### src/rtl/disp_pkg.sv
// rtl/disp_pkg.sv - shared types and constants for the seven-segment scan driver
package disp_pkg;

    typedef enum logic {
        BLANK = 1'b0,
        DRIVE = 1'b1
    } scan_state_t;

    typedef logic [1:0] digit_idx_t;

    localparam logic [6:0] SEG_BLANK = 7'h7F;
    localparam logic [3:0] AN_OFF    = 4'hF;

    // Active-low {g,f,e,d,c,b,a} patterns for hex digits 0..F
    localparam logic [6:0] HEX_SEG [16] = '{
        7'h40, 7'h79, 7'h24, 7'h30, 7'h19, 7'h12, 7'h02, 7'h78,
        7'h00, 7'h10, 7'h08, 7'h03, 7'h46, 7'h21, 7'h06, 7'h0E
    };

endpackage

### src/rtl/hex_to_seg7.sv
// rtl/hex_to_seg7.sv - combinational hex nibble to active-low seven-segment decode
module hex_to_seg7
    import disp_pkg::*;
(
    input  logic [3:0] nibble,
    output logic [6:0] seg
);

    assign seg = HEX_SEG[nibble];

endmodule

### src/rtl/cpu_display_scan.sv
// rtl/cpu_display_scan.sv - four-digit multiplexed display of pc/prog/acc with frame-aligned snapshots
// Optional DISP_HEARTBEAT_EN: dp on digit 0 shows a heartbeat that toggles per snapshot load.
module cpu_display_scan #(
    parameter int REFRESH_DIV  = 50000,
    parameter int BLANK_CYCLES = 64
) (
    input  logic       clk,
    input  logic       rst,
    input  logic       cpu_tick,
    input  logic [3:0] pc,
    input  logic [7:0] prog,
    input  logic [3:0] acc,
    output logic [6:0] seg,
    output logic [3:0] an,
    output logic       dp
);

    import disp_pkg::*;

    localparam int CNT_W = (REFRESH_DIV > 1) ? $clog2(REFRESH_DIV) : 1;
    localparam logic [CNT_W-1:0] BLANK_LAST = CNT_W'(BLANK_CYCLES - 1);
    localparam logic [CNT_W-1:0] SLOT_LAST  = CNT_W'(REFRESH_DIV - 1);

    scan_state_t      state, stateNext;
    digit_idx_t       digitIdx, digitNext;
    logic [CNT_W-1:0] slotCnt, cntNext;
    logic [6:0]       segNext, decSeg;
    logic [3:0]       anNext, curNibble;
    logic             frameEnd;

    // Word layout {pc, prog, acc} puts digit d at bits [4d+3:4d]
    logic [15:0] stageReg, dispReg, liveWord;
    logic        pending;

    assign liveWord  = {pc, prog, acc};
    assign curNibble = dispReg[{digitIdx, 2'b00} +: 4];

    hex_to_seg7 uDec (
        .nibble(curNibble),
        .seg   (decSeg)
    );

    always_comb begin
        stateNext = state;
        digitNext = digitIdx;
        cntNext   = slotCnt + 1'b1;
        segNext   = SEG_BLANK;
        anNext    = AN_OFF;
        frameEnd  = 1'b0;
        case (state)
            BLANK: begin
                if (slotCnt == BLANK_LAST) begin
                    stateNext = DRIVE;
                end
            end
            DRIVE: begin
                if (slotCnt == SLOT_LAST) begin
                    stateNext = BLANK;
                    digitNext = digitIdx - 2'd1;
                    cntNext   = '0;
                    frameEnd  = (digitIdx == 2'd0);
                end
            end
        endcase
        if (stateNext == DRIVE) begin
            anNext  = ~(4'b0001 << digitNext);
            segNext = decSeg;
        end
    end

    always_ff @(posedge clk or posedge rst) begin
        if (rst) begin
            state    <= BLANK;
            digitIdx <= 2'd3;
            slotCnt  <= '0;
            seg      <= SEG_BLANK;
            an       <= AN_OFF;
        end else begin
            state    <= stateNext;
            digitIdx <= digitNext;
            slotCnt  <= cntNext;
            seg      <= segNext;
            an       <= anNext;
        end
    end

    // A tick on the boundary cycle bypasses the stage so latency can be one cycle
    always_ff @(posedge clk or posedge rst) begin
        if (rst) begin
            stageReg <= '0;
            dispReg  <= '0;
            pending  <= 1'b0;
        end else begin
            if (cpu_tick) begin
                stageReg <= liveWord;
            end
            if (frameEnd) begin
                if (cpu_tick) begin
                    dispReg <= liveWord;
                end else if (pending) begin
                    dispReg <= stageReg;
                end
                pending <= 1'b0;
            end else if (cpu_tick) begin
                pending <= 1'b1;
            end
        end
    end

`ifdef DISP_HEARTBEAT_EN
    logic heartbeat;
    logic dpNext;

    always_comb begin
        dpNext = 1'b1;
        if (stateNext == DRIVE && digitNext == 2'd0) begin
            dpNext = ~heartbeat;
        end
    end

    always_ff @(posedge clk or posedge rst) begin
        if (rst) begin
            heartbeat <= 1'b0;
            dp        <= 1'b1;
        end else begin
            if (frameEnd && (cpu_tick || pending)) begin
                heartbeat <= ~heartbeat;
            end
            dp <= dpNext;
        end
    end
`else
    assign dp = 1'b1;
`endif

endmodule

### config.mk
export PLATFORM = asap7
export DESIGN_NAME = cpu_display_scan
export DESIGN_NICKNAME = d
export VERILOG_FILES = /design/src/rtl/disp_pkg.sv /design/src/rtl/hex_to_seg7.sv /design/src/rtl/cpu_display_scan.sv
export SDC_FILE = /design/constraint.sdc
export NUM_CORES = 1
export LEC_CHECK = 0
export BUFFER_PORTS_ARGS = -buffer_cell BUFx2_ASAP7_75t_R
export CAP_MARGIN = 15
export CORE_MARGIN = 1.2
export CORE_UTILIZATION = 45
export CORNER = WC
export DETAILED_ROUTE_END_ITERATION = 10
export HOLD_SLACK_MARGIN = 12.0
export PLACE_DENSITY = 0.73
export SYNTH_ARGS = -nofsm -noshare
export SYNTH_HDL_FRONTEND = slang
export SYNTH_SLANG_ARGS = --single-unit
### constraint.sdc
# times in ps, capacitances in fF
create_clock -name clk -period 540 [get_ports clk]
set_clock_uncertainty 20 [all_clocks]
set_input_delay 27 -clock clk [delete_from_list [all_inputs] [get_ports clk]]
set_output_delay 27 -clock clk [all_outputs]
set_load 2 [all_outputs]
=== Word level (Yosys, flattened, before mapping) ===
Memories as Yosys holds them, arrays and structs flattened.
Cells that the tools add are included.

* Add/subtract/negate cells: 2
* Multiply operators: 0
* Div/mod/pow operators: 0
* Magnitude comparators: 1
* Equal/unequal tests: 2
* Shift-type cells: 2
* Muxes and demuxes: 17
* Bitwise gates (word level): 3
* Reductions and logical operators: 4

{| class="wikitable"
|+ Operators by type and width
! operator !! count
|-
| 16-bit 2-to-1 mux || 4
|-
| 7-bit 2-to-1 mux || 3
|-
| 16-bit by 1-bit adder with 16-bit output (second input constant) || 1
|-
| 16-bit equality test (second input constant) || 1
|-
| 16-bit by 6-bit equality test with 1-bit output (second input constant) || 1
|-
| 16-bit by 5-bit indexed part select with 4-bit output || 1
|-
| 1-bit 2-to-1 mux || 6
|-
| 5-bit >= comparator (second input constant) || 1
|-
| 4-bit NOT with 5-bit output || 1
|-
| 2-bit 2-to-1 mux || 2
|-
| 4-bit 2-to-1 mux || 1
|-
| 4-bit NOT || 1
|-
| 2-bit nonzero test || 2
|-
| 1-bit by 2-bit left shift with 4-bit output (first input constant) || 1
|-
| 2-bit zero test || 1
|-
| 1-bit case mux with 2 select lines || 1
|-
| 2-bit AND reduction || 1
|-
| 2-bit by 1-bit subtractor with 2-bit output (second input constant) || 1
|-
| 1-bit NOT || 1
|}

* Register bits: 63
* Bits in latches: 0
* Memory bits (writable): 0
* ROM bits: 112
* Input bits: 19
* Output and inout bits: 12
* Logic and storage cells: 40
* Memories: 1

{| class="wikitable"
|+ Memories
! memory !! words !! bits a word !! read ports !! clocked after memory_dff !! write ports !! line !! text
|-
| (name not given) || 16 || 7 || 1 || 0 || 0 || hex_to_seg7.sv:9 || <nowiki>assign seg = HEX_SEG[nibble];</nowiki>
|}

=== Logic depth before layout (Yosys ltp) ===
Gate-level depths: netlist of the first run.

* Depth after elaboration: 6
* Mapped depth: 7
* Gate-level depth less buffers: 5

=== Cells and area by module ===
From an unflattened synthesis of the first run, not the netlist that was laid out.

* Cells, all modules: 315
* Area, all modules: 49.353 µm²

{| class="wikitable"
|+ By module, submodules not included
! module !! instances !! cells an instance !! area each (µm²) !! seq. area each (µm²)
|-
| cpu_display_scan || 1 || 284 || 46.350 || 23.882
|-
| hex_to_seg7 || 1 || 31 || 3.003 || 0.000
|}

=== Least setup slack after synthesis of the first run ===
No wires, ideal clock.

* Kind: reg-to-reg
* Start: reg slotCnt[0]
* End: reg dispReg[13]
* Library setup time: 34.0 ps
* Arrival time: 432.8 ps
* Data required time: 486.0 ps
* Setup slack: 53.2 ps
* Cell stages (with the launch flop): 7
* Buffers on the path: 1
* Period minus slack after synthesis: 486.8 ps
* Cell sequence: DFFASRHQNx1 -> OR4x1 -> OR4x1 -> OR4x2 -> BUFx6f -> NAND2x1 -> OA21x2

* Word-level cells in the longest chain between the ends: 4

{| class="wikitable"
|+ Ends and longest elaborated chain
! item !! line !! text
|-
| from (decl) || cpu_display_scan.sv:26 || <nowiki>logic [CNT_W-1:0] slotCnt, cntNext;</nowiki>
|-
| from (signal assigned) || cpu_display_scan.sv:81 || <nowiki>slotCnt <= cntNext;</nowiki>
|-
| 16-bit equality test || cpu_display_scan.sv:57 || <nowiki>if (slotCnt == SLOT_LAST) begin</nowiki>
|-
| 1-bit 2-to-1 mux || cpu_display_scan.sv:57 ||
|-
| 1-bit 2-to-1 mux || cpu_display_scan.sv:50 || <nowiki>case (state)</nowiki>
|-
| 2-bit AND reduction (no source line) || - ||
|-
| to (signal assigned) || cpu_display_scan.sv:99 || <nowiki>dispReg <= liveWord;</nowiki>
|-
| to (signal assigned) || cpu_display_scan.sv:101 || <nowiki>dispReg <= stageReg;</nowiki>
|-
| to (decl) || cpu_display_scan.sv:32 || <nowiki>logic [15:0] stageReg, dispReg, liveWord;</nowiki>
|}

No other way between the ends.
A chain may end at the register's enable or synchronous reset.

=== Final worst setup path of the first run ===
* Start: reg slotCnt[0]
* End: reg dispReg[9]

Same word-level chain as after synthesis.

==> impl_metrics.tcl, run 1 <==
set metrics [dict create \
    post-route-period-util 0.976 \
    grt_max_degree 45 \
    leakagePower_uw 0.569 \
    criticalPathCategory "reg -> reg" \
    cts_inserted_buffers 9 \
    ys_async_sr_fraction 1.00 \
    port_buffers 29 \
    dieArea_um2 158 \
    tightest_slew_ps 221 \
    place.gp.congestion 0.565 \
    finalMaxSlewViolations 0 \
    die-height_um 12.6 \
    stdcell_area_um2 58.5 \
    fill_cells 526 \
    row_count 37 \
    multi_input_area_um2 20.3 \
    max_freq_ghz 1.90 \
    fin_util 0.580 \
    max_stage_delay_ps 130 \
    synth_top_area_frac 0.513 \
    synth-seq-cells 63 \
    setup_viol 0 \
    syn_to_final_growth_pct 25.8 \
    io_pins 31 \
    arrival_ps 573 \
    area.sequential_um2 23.9 \
    place_hpwl_um 504 \
    finalHoldViolCount 0 \
    viasPerCell 5.94 \
    min_period_ps 527 \
    routed_wl_um 724 \
    crit_path_cell_trace "OR4x1 > OR4x1 > OR4x2 > BUFx6f > NAND2x1 > OA21x2" \
    maxCapViolCount 0 \
    layout-drive-gt1-share 0.454 \
    ys_types 33 \
    core_um2 101 \
    rsz0062_at_grt "false" \
    cts-hold-fix-buffers 55 \
    synth_common_cells "DFFASRHQNx1, NAND2x1, OA21x2" \
    ctsLongestPathBuffers 2 \
    synth_area_leaders "DFFASRHQNx1, NAND2x1, OA21x2" \
    crit_slowest_cell "DFFASRHQNx1" \
    num_vias 3031 \
    postCtsResizedCells 0 \
    postSynthAreaPerCell_um2 0.167 \
    ys_warn_count 1 \
    fp.dieW_um 12.6 \
    hold_class "in -> reg" \
    cp_data_required_time_ps 586 \
    yosysSeqAreaShare 0.513 \
    synth_flop_cell "DFFASRHQNx1" \
    first_pass_iters 4 \
    startpoint_type "flop" \
    synthesis.area_um2 46.5 \
    power_density_nw_per_um2 3300 \
    yosysTopAreaCell "DFFASRHQNx1" \
    finalSetupTns_ps 0 \
    place_area_um2 52.8 \
    overflow 0 \
    ctsRootBufferMaster "BUFx2" \
    start_util 0.461 \
    ir_worst_vdd_v 0.00107 \
    drc 0 \
    cts_tree "done" \
    cp_max_fo 32 \
    globalRouteTotalUtil 0.0593 \
    yosysMostFrequentCell "DFFASRHQNx1" \
    diodes 0 \
    critPathMostFrequentCell "OR4x1" \
    cts_sinks 63 \
    cts_max_level 3 \
    postCtsSetupRepairBufs 0 \
    grt_pass1_wl_um 1290 \
    first_global_vias 2882 \
    syn_inst 278 \
    max_slew_margin 0.309 \
    worstSetupEndpointType "flop" \
    drt_iter0_drc 89 \
    nNetsFinal 450 \
    status "finished clean" \
    insertion_delay_ps 94 \
    clk_pin_slew_ps 49 \
    wl_per_cell_um 1.42 \
    detail-route-antenna-nets 0 \
]
## layout by cell type, fill, tap and decap left out, types with 2 or more instances in the layout
cell type / instances
BUFx8: 2
DFFASRHQNx1: 63
OAI21x1: 6
AO221x2: 4
NAND2x1: 42
BUFx10: 2
OR3x1: 12
AOI211x1: 6
INVx2: 2
AO211x2: 10
TIEHIx1: 64
NOR2x1: 3
AO21x1: 3
AND2x2: 18
OA21x2: 34
OR2x2: 2
BUFx2: 101
OA211x2: 3
AND4x1: 5
XNOR2x2: 6
AND3x1: 6
OR4x2: 2
XOR2x2: 5
OR4x1: 9
INVx1: 16
## final cells by class
class,instances,area share
inverters,19,0.0152
repair buffers,92,0.116
tie cells,64,0.0479
multi-input cells,182,0.347
flip-flops and latches,63,0.408
clock buffers,15,0.0267
clock inverters,1,0.00150
well taps,74,0.0369
## sequential cells by signal, indices dropped and copies added (netlist names)
register	count
digitIdx	2
dispReg	16
pending	1
slotCnt	16
stageReg	16
an	4
seg	7
state	1
## final timing paths
path	slack [ps]	cells after the start	endpoint	start
worst min-delay path	20	5	stageReg[10]$_DFFE_PP0P_	prog[6]
max in group asynchronous	303	6	slotCnt[8]$_DFF_PP0_	rst
worst min register to register	73	1	slotCnt[13]$_DFF_PP0_	slotCnt[13]$_DFF_PP0_
worst max-delay path	13	6	dispReg[9]$_DFFE_PP0P_	slotCnt[0]$_DFF_PP0_
worst max register to register	13	6	dispReg[9]$_DFFE_PP0P_	slotCnt[0]$_DFF_PP0_
min in group asynchronous	34	5	stageReg[12]$_DFFE_PP0P_	rst
## report_power, final
part           switching [uW]  internal, uW
clock                    36.5          38.3
sequential               2.32          87.7
combinational            13.1          14.5
## routing by layer
| metal | part of all wire | wire length [um] | global-route usage |
|---|---|---|---|
| M2 | 0.42 | 302 | 0.138 |
| M3 | 0.48 | 351 | 0.113 |
| M4 | 0.068 | 49 | 0.0169 |
| M5 | 0.028 | 20 | 0.0228 |
| M6 | 0 | 0 | 0 |
| M7 | 0 | 0 | 0 |
## stage by stage
step	worst slack [ps]	hold slack (ps)	cells	total power [uW]
global route	5.47	14.1	510	199
detailed placement	31.9	49.4	439	114
CTS	19.9	17.2	510	194
global placement	42.3	49.6	439	114
floorplan	53.2	23.5	341	111
finish	13.2	20.1	510	193
## cell families (layout without fill, tap and decap cells)
kind of cell,count (synthesis),count (layout),share of synthesized area
fa+ha+maj,1,1,0.00282
other cells,1,64,0.000940
compound gates,68,68,0.195
flops,63,63,0.513
xor+xnor,11,11,0.0379
simple gates,102,102,0.201
buf+inv,32,127,0.0486
## critical path: cells and delay by family, from the launching register on
kind	cells	cell delay, ps
buf+inv	1	46
flops	1	130
compound gates	1	35
simple gates	4	252
No activity file was read; power rests on OpenSTA's default activity.
==> run 2, diff against run 1 <==
--- a/config.mk
+++ b/config.mk
@@ -7,7 +7,6 @@
 export LEC_CHECK = 0
 export BUFFER_PORTS_ARGS = -buffer_cell BUFx2_ASAP7_75t_R
 export CAP_MARGIN = 15
-export CORE_MARGIN = 1.2
 export CORE_UTILIZATION = 45
 export CORNER = WC
 export DETAILED_ROUTE_END_ITERATION = 10
==> run 2 against run 1 <==
Net effect:
- non-clock buffer count increased by 1
- clock power grew 0.7%
- sequential power hardly changed
- utilization rose by 0.058 points
- cell count increased by 0.20%
- design area about the same
- critical path type unchanged
- largest cell class unchanged
==> impl_metrics.tcl, run 2 (synthesis results as in run 1) <==
set metrics [dict create \
    status "finished clean" \
    wl_per_cell_um 1.47 \
    row_count 37 \
    crit_slowest_cell "DFFASRHQNx1" \
    cp_data_required_time_ps 585 \
    ctsRootBufferMaster "BUFx2" \
    globalRouteTotalUtil 0.0664 \
    arrival_ps 563 \
    final_cell_mix "BUFx2, TIEHIx1, DFFASRHQNx1" \
    rsz0062_at_grt "false" \
    cts_max_level 3 \
    cp_max_fo 32 \
    post-route-period-util 0.959 \
    stdcell_area_um2 58.6 \
    place_area_um2 52.9 \
    diodes 0 \
    crit_path_cell_trace "OR4x1 > OR4x1 > OR4x2 > BUFx6f > NAND2x1 > OA21x2" \
    finalSetupTns_ps 0 \
    crit_family "simple AND/OR/NAND/NOR gates" \
    overflow 0 \
    cts_tree "done" \
    critical_path_buf_inv_count 1 \
    fp.dieW_um 12.2 \
    criticalPathCategory "reg -> reg" \
    core_um2 101 \
    reg_top3 "dispReg: 16 flops, slotCnt: 16 flops, stageReg: 16 flops" \
    startpoint_type "flop" \
    num_vias 2985 \
    timing.rr.start "slotCnt[1]$_DFF_PP0_" \
    maxCapViolCount 0 \
    first_global_vias 2917 \
    leakagePower_uw 0.569 \
    reg2reg_depth 6 \
    max_slew_margin 0.337 \
    postCtsResizedCells 0 \
    worstSetupEndpointType "flop" \
    cts_sinks 63 \
    min_period_ps 518 \
    detail-route-antenna-nets 0 \
    fill_cells 548 \
    final_common_cell "BUFx2" \
    port_buffers 29 \
    layout-drive-gt1-share 0.455 \
    syn_to_final_growth_pct 25.9 \
    io_pins 31 \
    routed_wl_um 751 \
    dieArea_um2 148 \
    place.gp.congestion 0.528 \
    max_stage_delay_ps 125 \
    ctsLongestPathBuffers 2 \
    finalHoldViolCount 0 \
    start_util 0.461 \
    nNetsFinal 451 \
    drc 0 \
    hold_class "in -> async" \
    critPathMostFrequentCell "OR4x1" \
    grt_max_degree 33 \
    clk_pin_slew_ps 47 \
    ir_worst_vdd_v 0.00139 \
    power_density_nw_per_um2 3310 \
    max_freq_ghz 1.93 \
    tightest_slew_ps 212 \
    finalPower_uw 194 \
    first_pass_iters 4 \
    die-height_um 12.2 \
    finalMaxSlewViolations 0 \
    dp.cells 440 \
    stdcell_count 511 \
    ff2ff_setup_slack_ps 22 \
    timing.rr.end "dispReg[13]$_DFFE_PP0P_" \
    cts_inserted_buffers 9 \
    grt_pass1_wl_um 1300 \
    setup_viol 0 \
    viasPerCell 5.84 \
    place_hpwl_um 518 \
    insertion_delay_ps 95 \
    drt_iter0_drc 54 \
]
[run 2: cell types whose count changed in the layout (fill, tap and decap cells not counted)]
cell   previous run  this run
BUFx2           101       103
BUFx3             1         0
[run 2: what timing repair did]
item / 4_1_cts / 5_1_grt
hold endpoints to repair: 70 / 0
setup buffers: 0 / 0
hold buffers: 55 / 0
endpoints found under the setup margin: 0 / 0
[run 2: cell type report]
class / count / area [um2] / area share
well taps: 74 / 2.16 / 0.0369
repair buffers: 93 / 6.85 / 0.117
clock buffers: 15 / 1.56 / 0.0266
clock inverters: 1 / 0.0875 / 0.00149
tie cells: 64 / 2.80 / 0.0478
inverters: 19 / 0.889 / 0.0152
multi-input cells: 182 / 20.3 / 0.347
flip-flops and latches: 63 / 23.9 / 0.408
[run 2: where the power goes]
| group | leakage (uW) | internal [uW] | switching [uW] |
|---|---|---|---|
| sequential | 0.163 | 87.7 | 2.36 |
| clock | 0.0269 | 38.3 | 36.9 |
| combinational | 0.380 | 14.5 | 13.2 |
| total | 0.569 | 140 | 52.5 |
[run 2: worst max-delay path by stage]
stage                                    start                 endpoint  slack [ps]  cells past startpoint
after floorplan           slotCnt[0]$_DFF_PP0_  dispReg[13]$_DFFE_PP0P_          53                      6
after global placement    slotCnt[1]$_DFF_PP0_  dispReg[13]$_DFFE_PP0P_          50                      6
after CTS                 slotCnt[1]$_DFF_PP0_   dispReg[5]$_DFFE_PP0P_          30                      6
final                     slotCnt[1]$_DFF_PP0_  dispReg[13]$_DFFE_PP0P_          22                      6
after global routing      slotCnt[1]$_DFF_PP0_  dispReg[11]$_DFFE_PP0P_          14                      6
after detailed placement  slotCnt[1]$_DFF_PP0_   dispReg[5]$_DFFE_PP0P_          38                      6
[run 2: worst min-delay path, stage by stage]
cell	delay, ps
BUFx2	23
BUFx2	26
BUFx2	26
BUFx2	29
INVx3	35
[run 2: through the flow]
step,setup slack [ps],util,hold slack [ps]
finish,22.2,0.580,16.6
global route,13.9,0.580,12.1
CTS,29.9,0.580,15.6
detailed placement,37.9,0.524,49.6
global placement,50.0,0.524,49.7
floorplan,53.2,-,23.5
[run 2: layer usage]
metal	track usage	wire, um	up-vias	share of wire
M7	0	0	-	0
M6	0	0	0	0
M5	0.0247	24	0	0.032
M4	0.0223	56	30	0.075
M3	0.133	371	134	0.49
M2	0.147	299	1622	0.40
M1	-	-	1199	-
==> run 3, diff against run 2 <==
--- a/config.mk
+++ b/config.mk
@@ -5,7 +5,7 @@
 export SDC_FILE = /design/constraint.sdc
 export NUM_CORES = 1
 export LEC_CHECK = 0
-export BUFFER_PORTS_ARGS = -buffer_cell BUFx2_ASAP7_75t_R
+export BUFFER_PORTS_ARGS = -buffer_cell BUFx4_ASAP7_75t_R
 export CAP_MARGIN = 15
 export CORE_UTILIZATION = 45
 export CORNER = WC
@@ -14,4 +14,6 @@
 export PLACE_DENSITY = 0.73
 export SYNTH_ARGS = -nofsm -noshare
 export SYNTH_HDL_FRONTEND = slang
+export SYNTH_HIERARCHICAL = 1
+export SYNTH_MINIMUM_KEEP_SIZE = 0
 export SYNTH_SLANG_ARGS = --single-unit
==> run 3 against run 2 <==
Net effect:
- clock power fell by 17%
- flip-flop and latch count did not move
- power is 17% lower
- die area is 5.1% higher
- non-clock buffer count increased by 3
- utilization is 0.18 points lower
- register-to-register slack about the same
- maximum frequency decreased by 0.10%
- clock-buffer cell count decreased by 4
- design area up 5.7%
- global-route usage decreased by 0.065 points
==> impl_metrics.tcl, run 3 <==
set metrics [dict create \
    rsz0062_at_grt "false" \
    grt_max_degree 48 \
    cts_inserted_buffers 9 \
    drc 0 \
    die-height_um 12.5 \
    power_density_nw_per_um2 2610 \
    ctsLongestPathBuffers 2 \
    leakagePower_uw 0.669 \
    start_util 0.462 \
    synth-seq-cells 63 \
    arrival_ps 557 \
    finalSetupTns_ps 0 \
    synth_common_cells "DFFASRHQNx1, INVx1, OA21x2" \
    row_count 38 \
    startpoint_type "flop" \
    stdcell_area_um2 61.9 \
    finalMaxSlewViolations 0 \
    detail-route-antenna-nets 0 \
    criticalPathCategory "reg -> reg" \
    tightest_slew_ps 234 \
    wl_m2_um 294 \
    dieArea_um2 156 \
    cp_max_fo 10 \
    ir_worst_vdd_v 0.00146 \
    clk_pin_slew_ps 48 \
    synth_top_area_frac 0.484 \
    yosysSeqAreaShare 0.484 \
    fin_util 0.579 \
    cts_sinks 63 \
    post-route-period-util 0.960 \
    yosysTopAreaCell "DFFASRHQNx1" \
    cts-hold-fix-buffers 50 \
    max_slew_margin 0.269 \
    viasPerCell 5.92 \
    place.gp.congestion 0.557 \
    wl_m4_um 57 \
    synth_area_leaders "DFFASRHQNx1, AO31x2, OA21x2" \
    yosysMostFrequentCell "DFFASRHQNx1" \
    insertion_delay_ps 95 \
    min_period_ps 518 \
    postCtsResizedCells 0 \
    drt_iter0_drc 102 \
    finalHoldViolCount 0 \
    place_hpwl_um 532 \
    finalPower_uw 161 \
    setup_viol 0 \
    place_area_um2 57.0 \
    num_vias 3205 \
    ys_warn_count 33 \
    diodes 0 \
    ctsRootBufferMaster "BUFx2" \
    grt_pass1_wl_um 1310 \
    status "finished clean" \
    crit_slowest_cell "DFFASRHQNx1" \
    syn_inst 315 \
    ys_async_sr_fraction 1.00 \
    first_global_vias 3010 \
    crit_path_cell_trace "BUFx2 > NAND2x1 > OA211x2 > AO21x1 > INVx2 > AND2x2 > AND3x1 > AO21x1 > INVx1 > NAND3x1" \
    overflow 0 \
    cts_tree "done" \
    core_um2 107 \
    worstSetupEndpointType "flop" \
    hold_class "in -> async" \
    first_pass_iters 4 \
    wl_m3_um 400 \
    fp.dieW_um 12.5 \
    layout-drive-gt1-share 0.419 \
    cp_data_required_time_ps 579 \
    reg_top3 "dispReg: 16 flops, slotCnt: 16 flops, stageReg: 16 flops" \
    synth_flop_cell "DFFASRHQNx1" \
    routed_wl_um 775 \
    ys_types 34 \
    port_buffers 29 \
    wl_per_cell_um 1.43 \
    final_cell_mix "BUFx2, TIEHIx1, DFFASRHQNx1" \
    syn_to_final_growth_pct 25.4 \
    max_stage_delay_ps 95 \
    synthesis.area_um2 49.4 \
    nNetsFinal 481 \
    maxCapViolCount 0 \
    io_pins 31 \
    cts_max_level 3 \
    postSynthAreaPerCell_um2 0.157 \
    globalRouteTotalUtil 0.0658 \
    critPathMostFrequentCell "AO21x1" \
    max_freq_ghz 1.93 \
    final_common_cell "BUFx2" \
    postCtsSetupRepairBufs 0 \
]
==> run 3: changes by cell type after synthesis, sizes merged, moves of 12 or more <==
cell,delta
AO31,+16
AO21,+13
NAND2,-19
INV,+25
NAND3,+12
==> run 3: per-stage QoR <==
step                hold slack (ps)  setup WS [ps]  instances
floorplan                      23.6           42.2        378
global placement               61.3           44.0        477
detailed placement             61.7           36.0        477
CTS                            24.5           25.2        541
global route                   19.4           3.01        541
finish                         24.3           21.7        541
==> run 3: kinds of logic (layout without fill, tap and decap cells) <==
kind of cell / count (synthesis) / in the layout / share of synthesized area
compound gates: 83 / 83 / 0.217
fa+ha+maj: 1 / 1 / 0.00266
flops: 63 / 63 / 0.484
simple gates: 89 / 89 / 0.183
buf+inv: 67 / 154 / 0.0768
xor+xnor: 11 / 11 / 0.0357
other cells: 1 / 64 / 0.000886
==> run 3: power breakdown <==
| group | internal (uW) | switching, uW |
|---|---|---|
| clock network | 25.8 | 37.0 |
| registers | 77.4 | 1.08 |
| logic | 9.80 | 9.47 |
==> run 3: final cells by class <==
cell class	instances	area, um2
Clock inverter	3	0.219
Sequential cell	63	23.9
Multi-Input combinational cell	184	21.6
Timing Repair Buffer	96	8.06
Tie cell	64	2.80
Tap cell	76	2.22
Inverter	44	2.03
Fill cell	536	45.1
Clock buffer	11	1.04
==> run 3: path summary, 6_finish.rpt <==
kind                                       start                  endpoint  slack, ps  depth (start not counted)
max                        digitIdx[0]$_DFF_PP1_          seg[6]$_DFF_PP1_         22                         10
min                                          rst      slotCnt[9]$_DFF_PP0_         24                          4
max reg2reg                digitIdx[0]$_DFF_PP1_          seg[6]$_DFF_PP1_         22                         10
min reg2reg                  pending$_DFFE_PP0P_       pending$_DFFE_PP0P_         62                          1
max in group asynchronous                    rst  stageReg[12]$_DFFE_PP0P_        306                          5
min in group clk                         prog[7]  stageReg[11]$_DFFE_PP0P_         31                          5
==> run 3: per-layer routing <==
layer	up-vias	global-route usage	part of all wire
M5	0	0.0292	0.028
M4	27	0.0173	0.074
M1	1274	-	-
M3	133	0.131	0.52
M2	1771	0.146	0.38
M7	-	0	0
M6	0	0	0
==> run 3: worst max-delay path: cells and delay by family (launching register included) <==
family                 cells  cell delay [ps]
flip-flops                 1               95
AO/OA/AOI/OAI              3              139
buffers and inverters      3              106
AND/OR/NAND/NOR            4              120
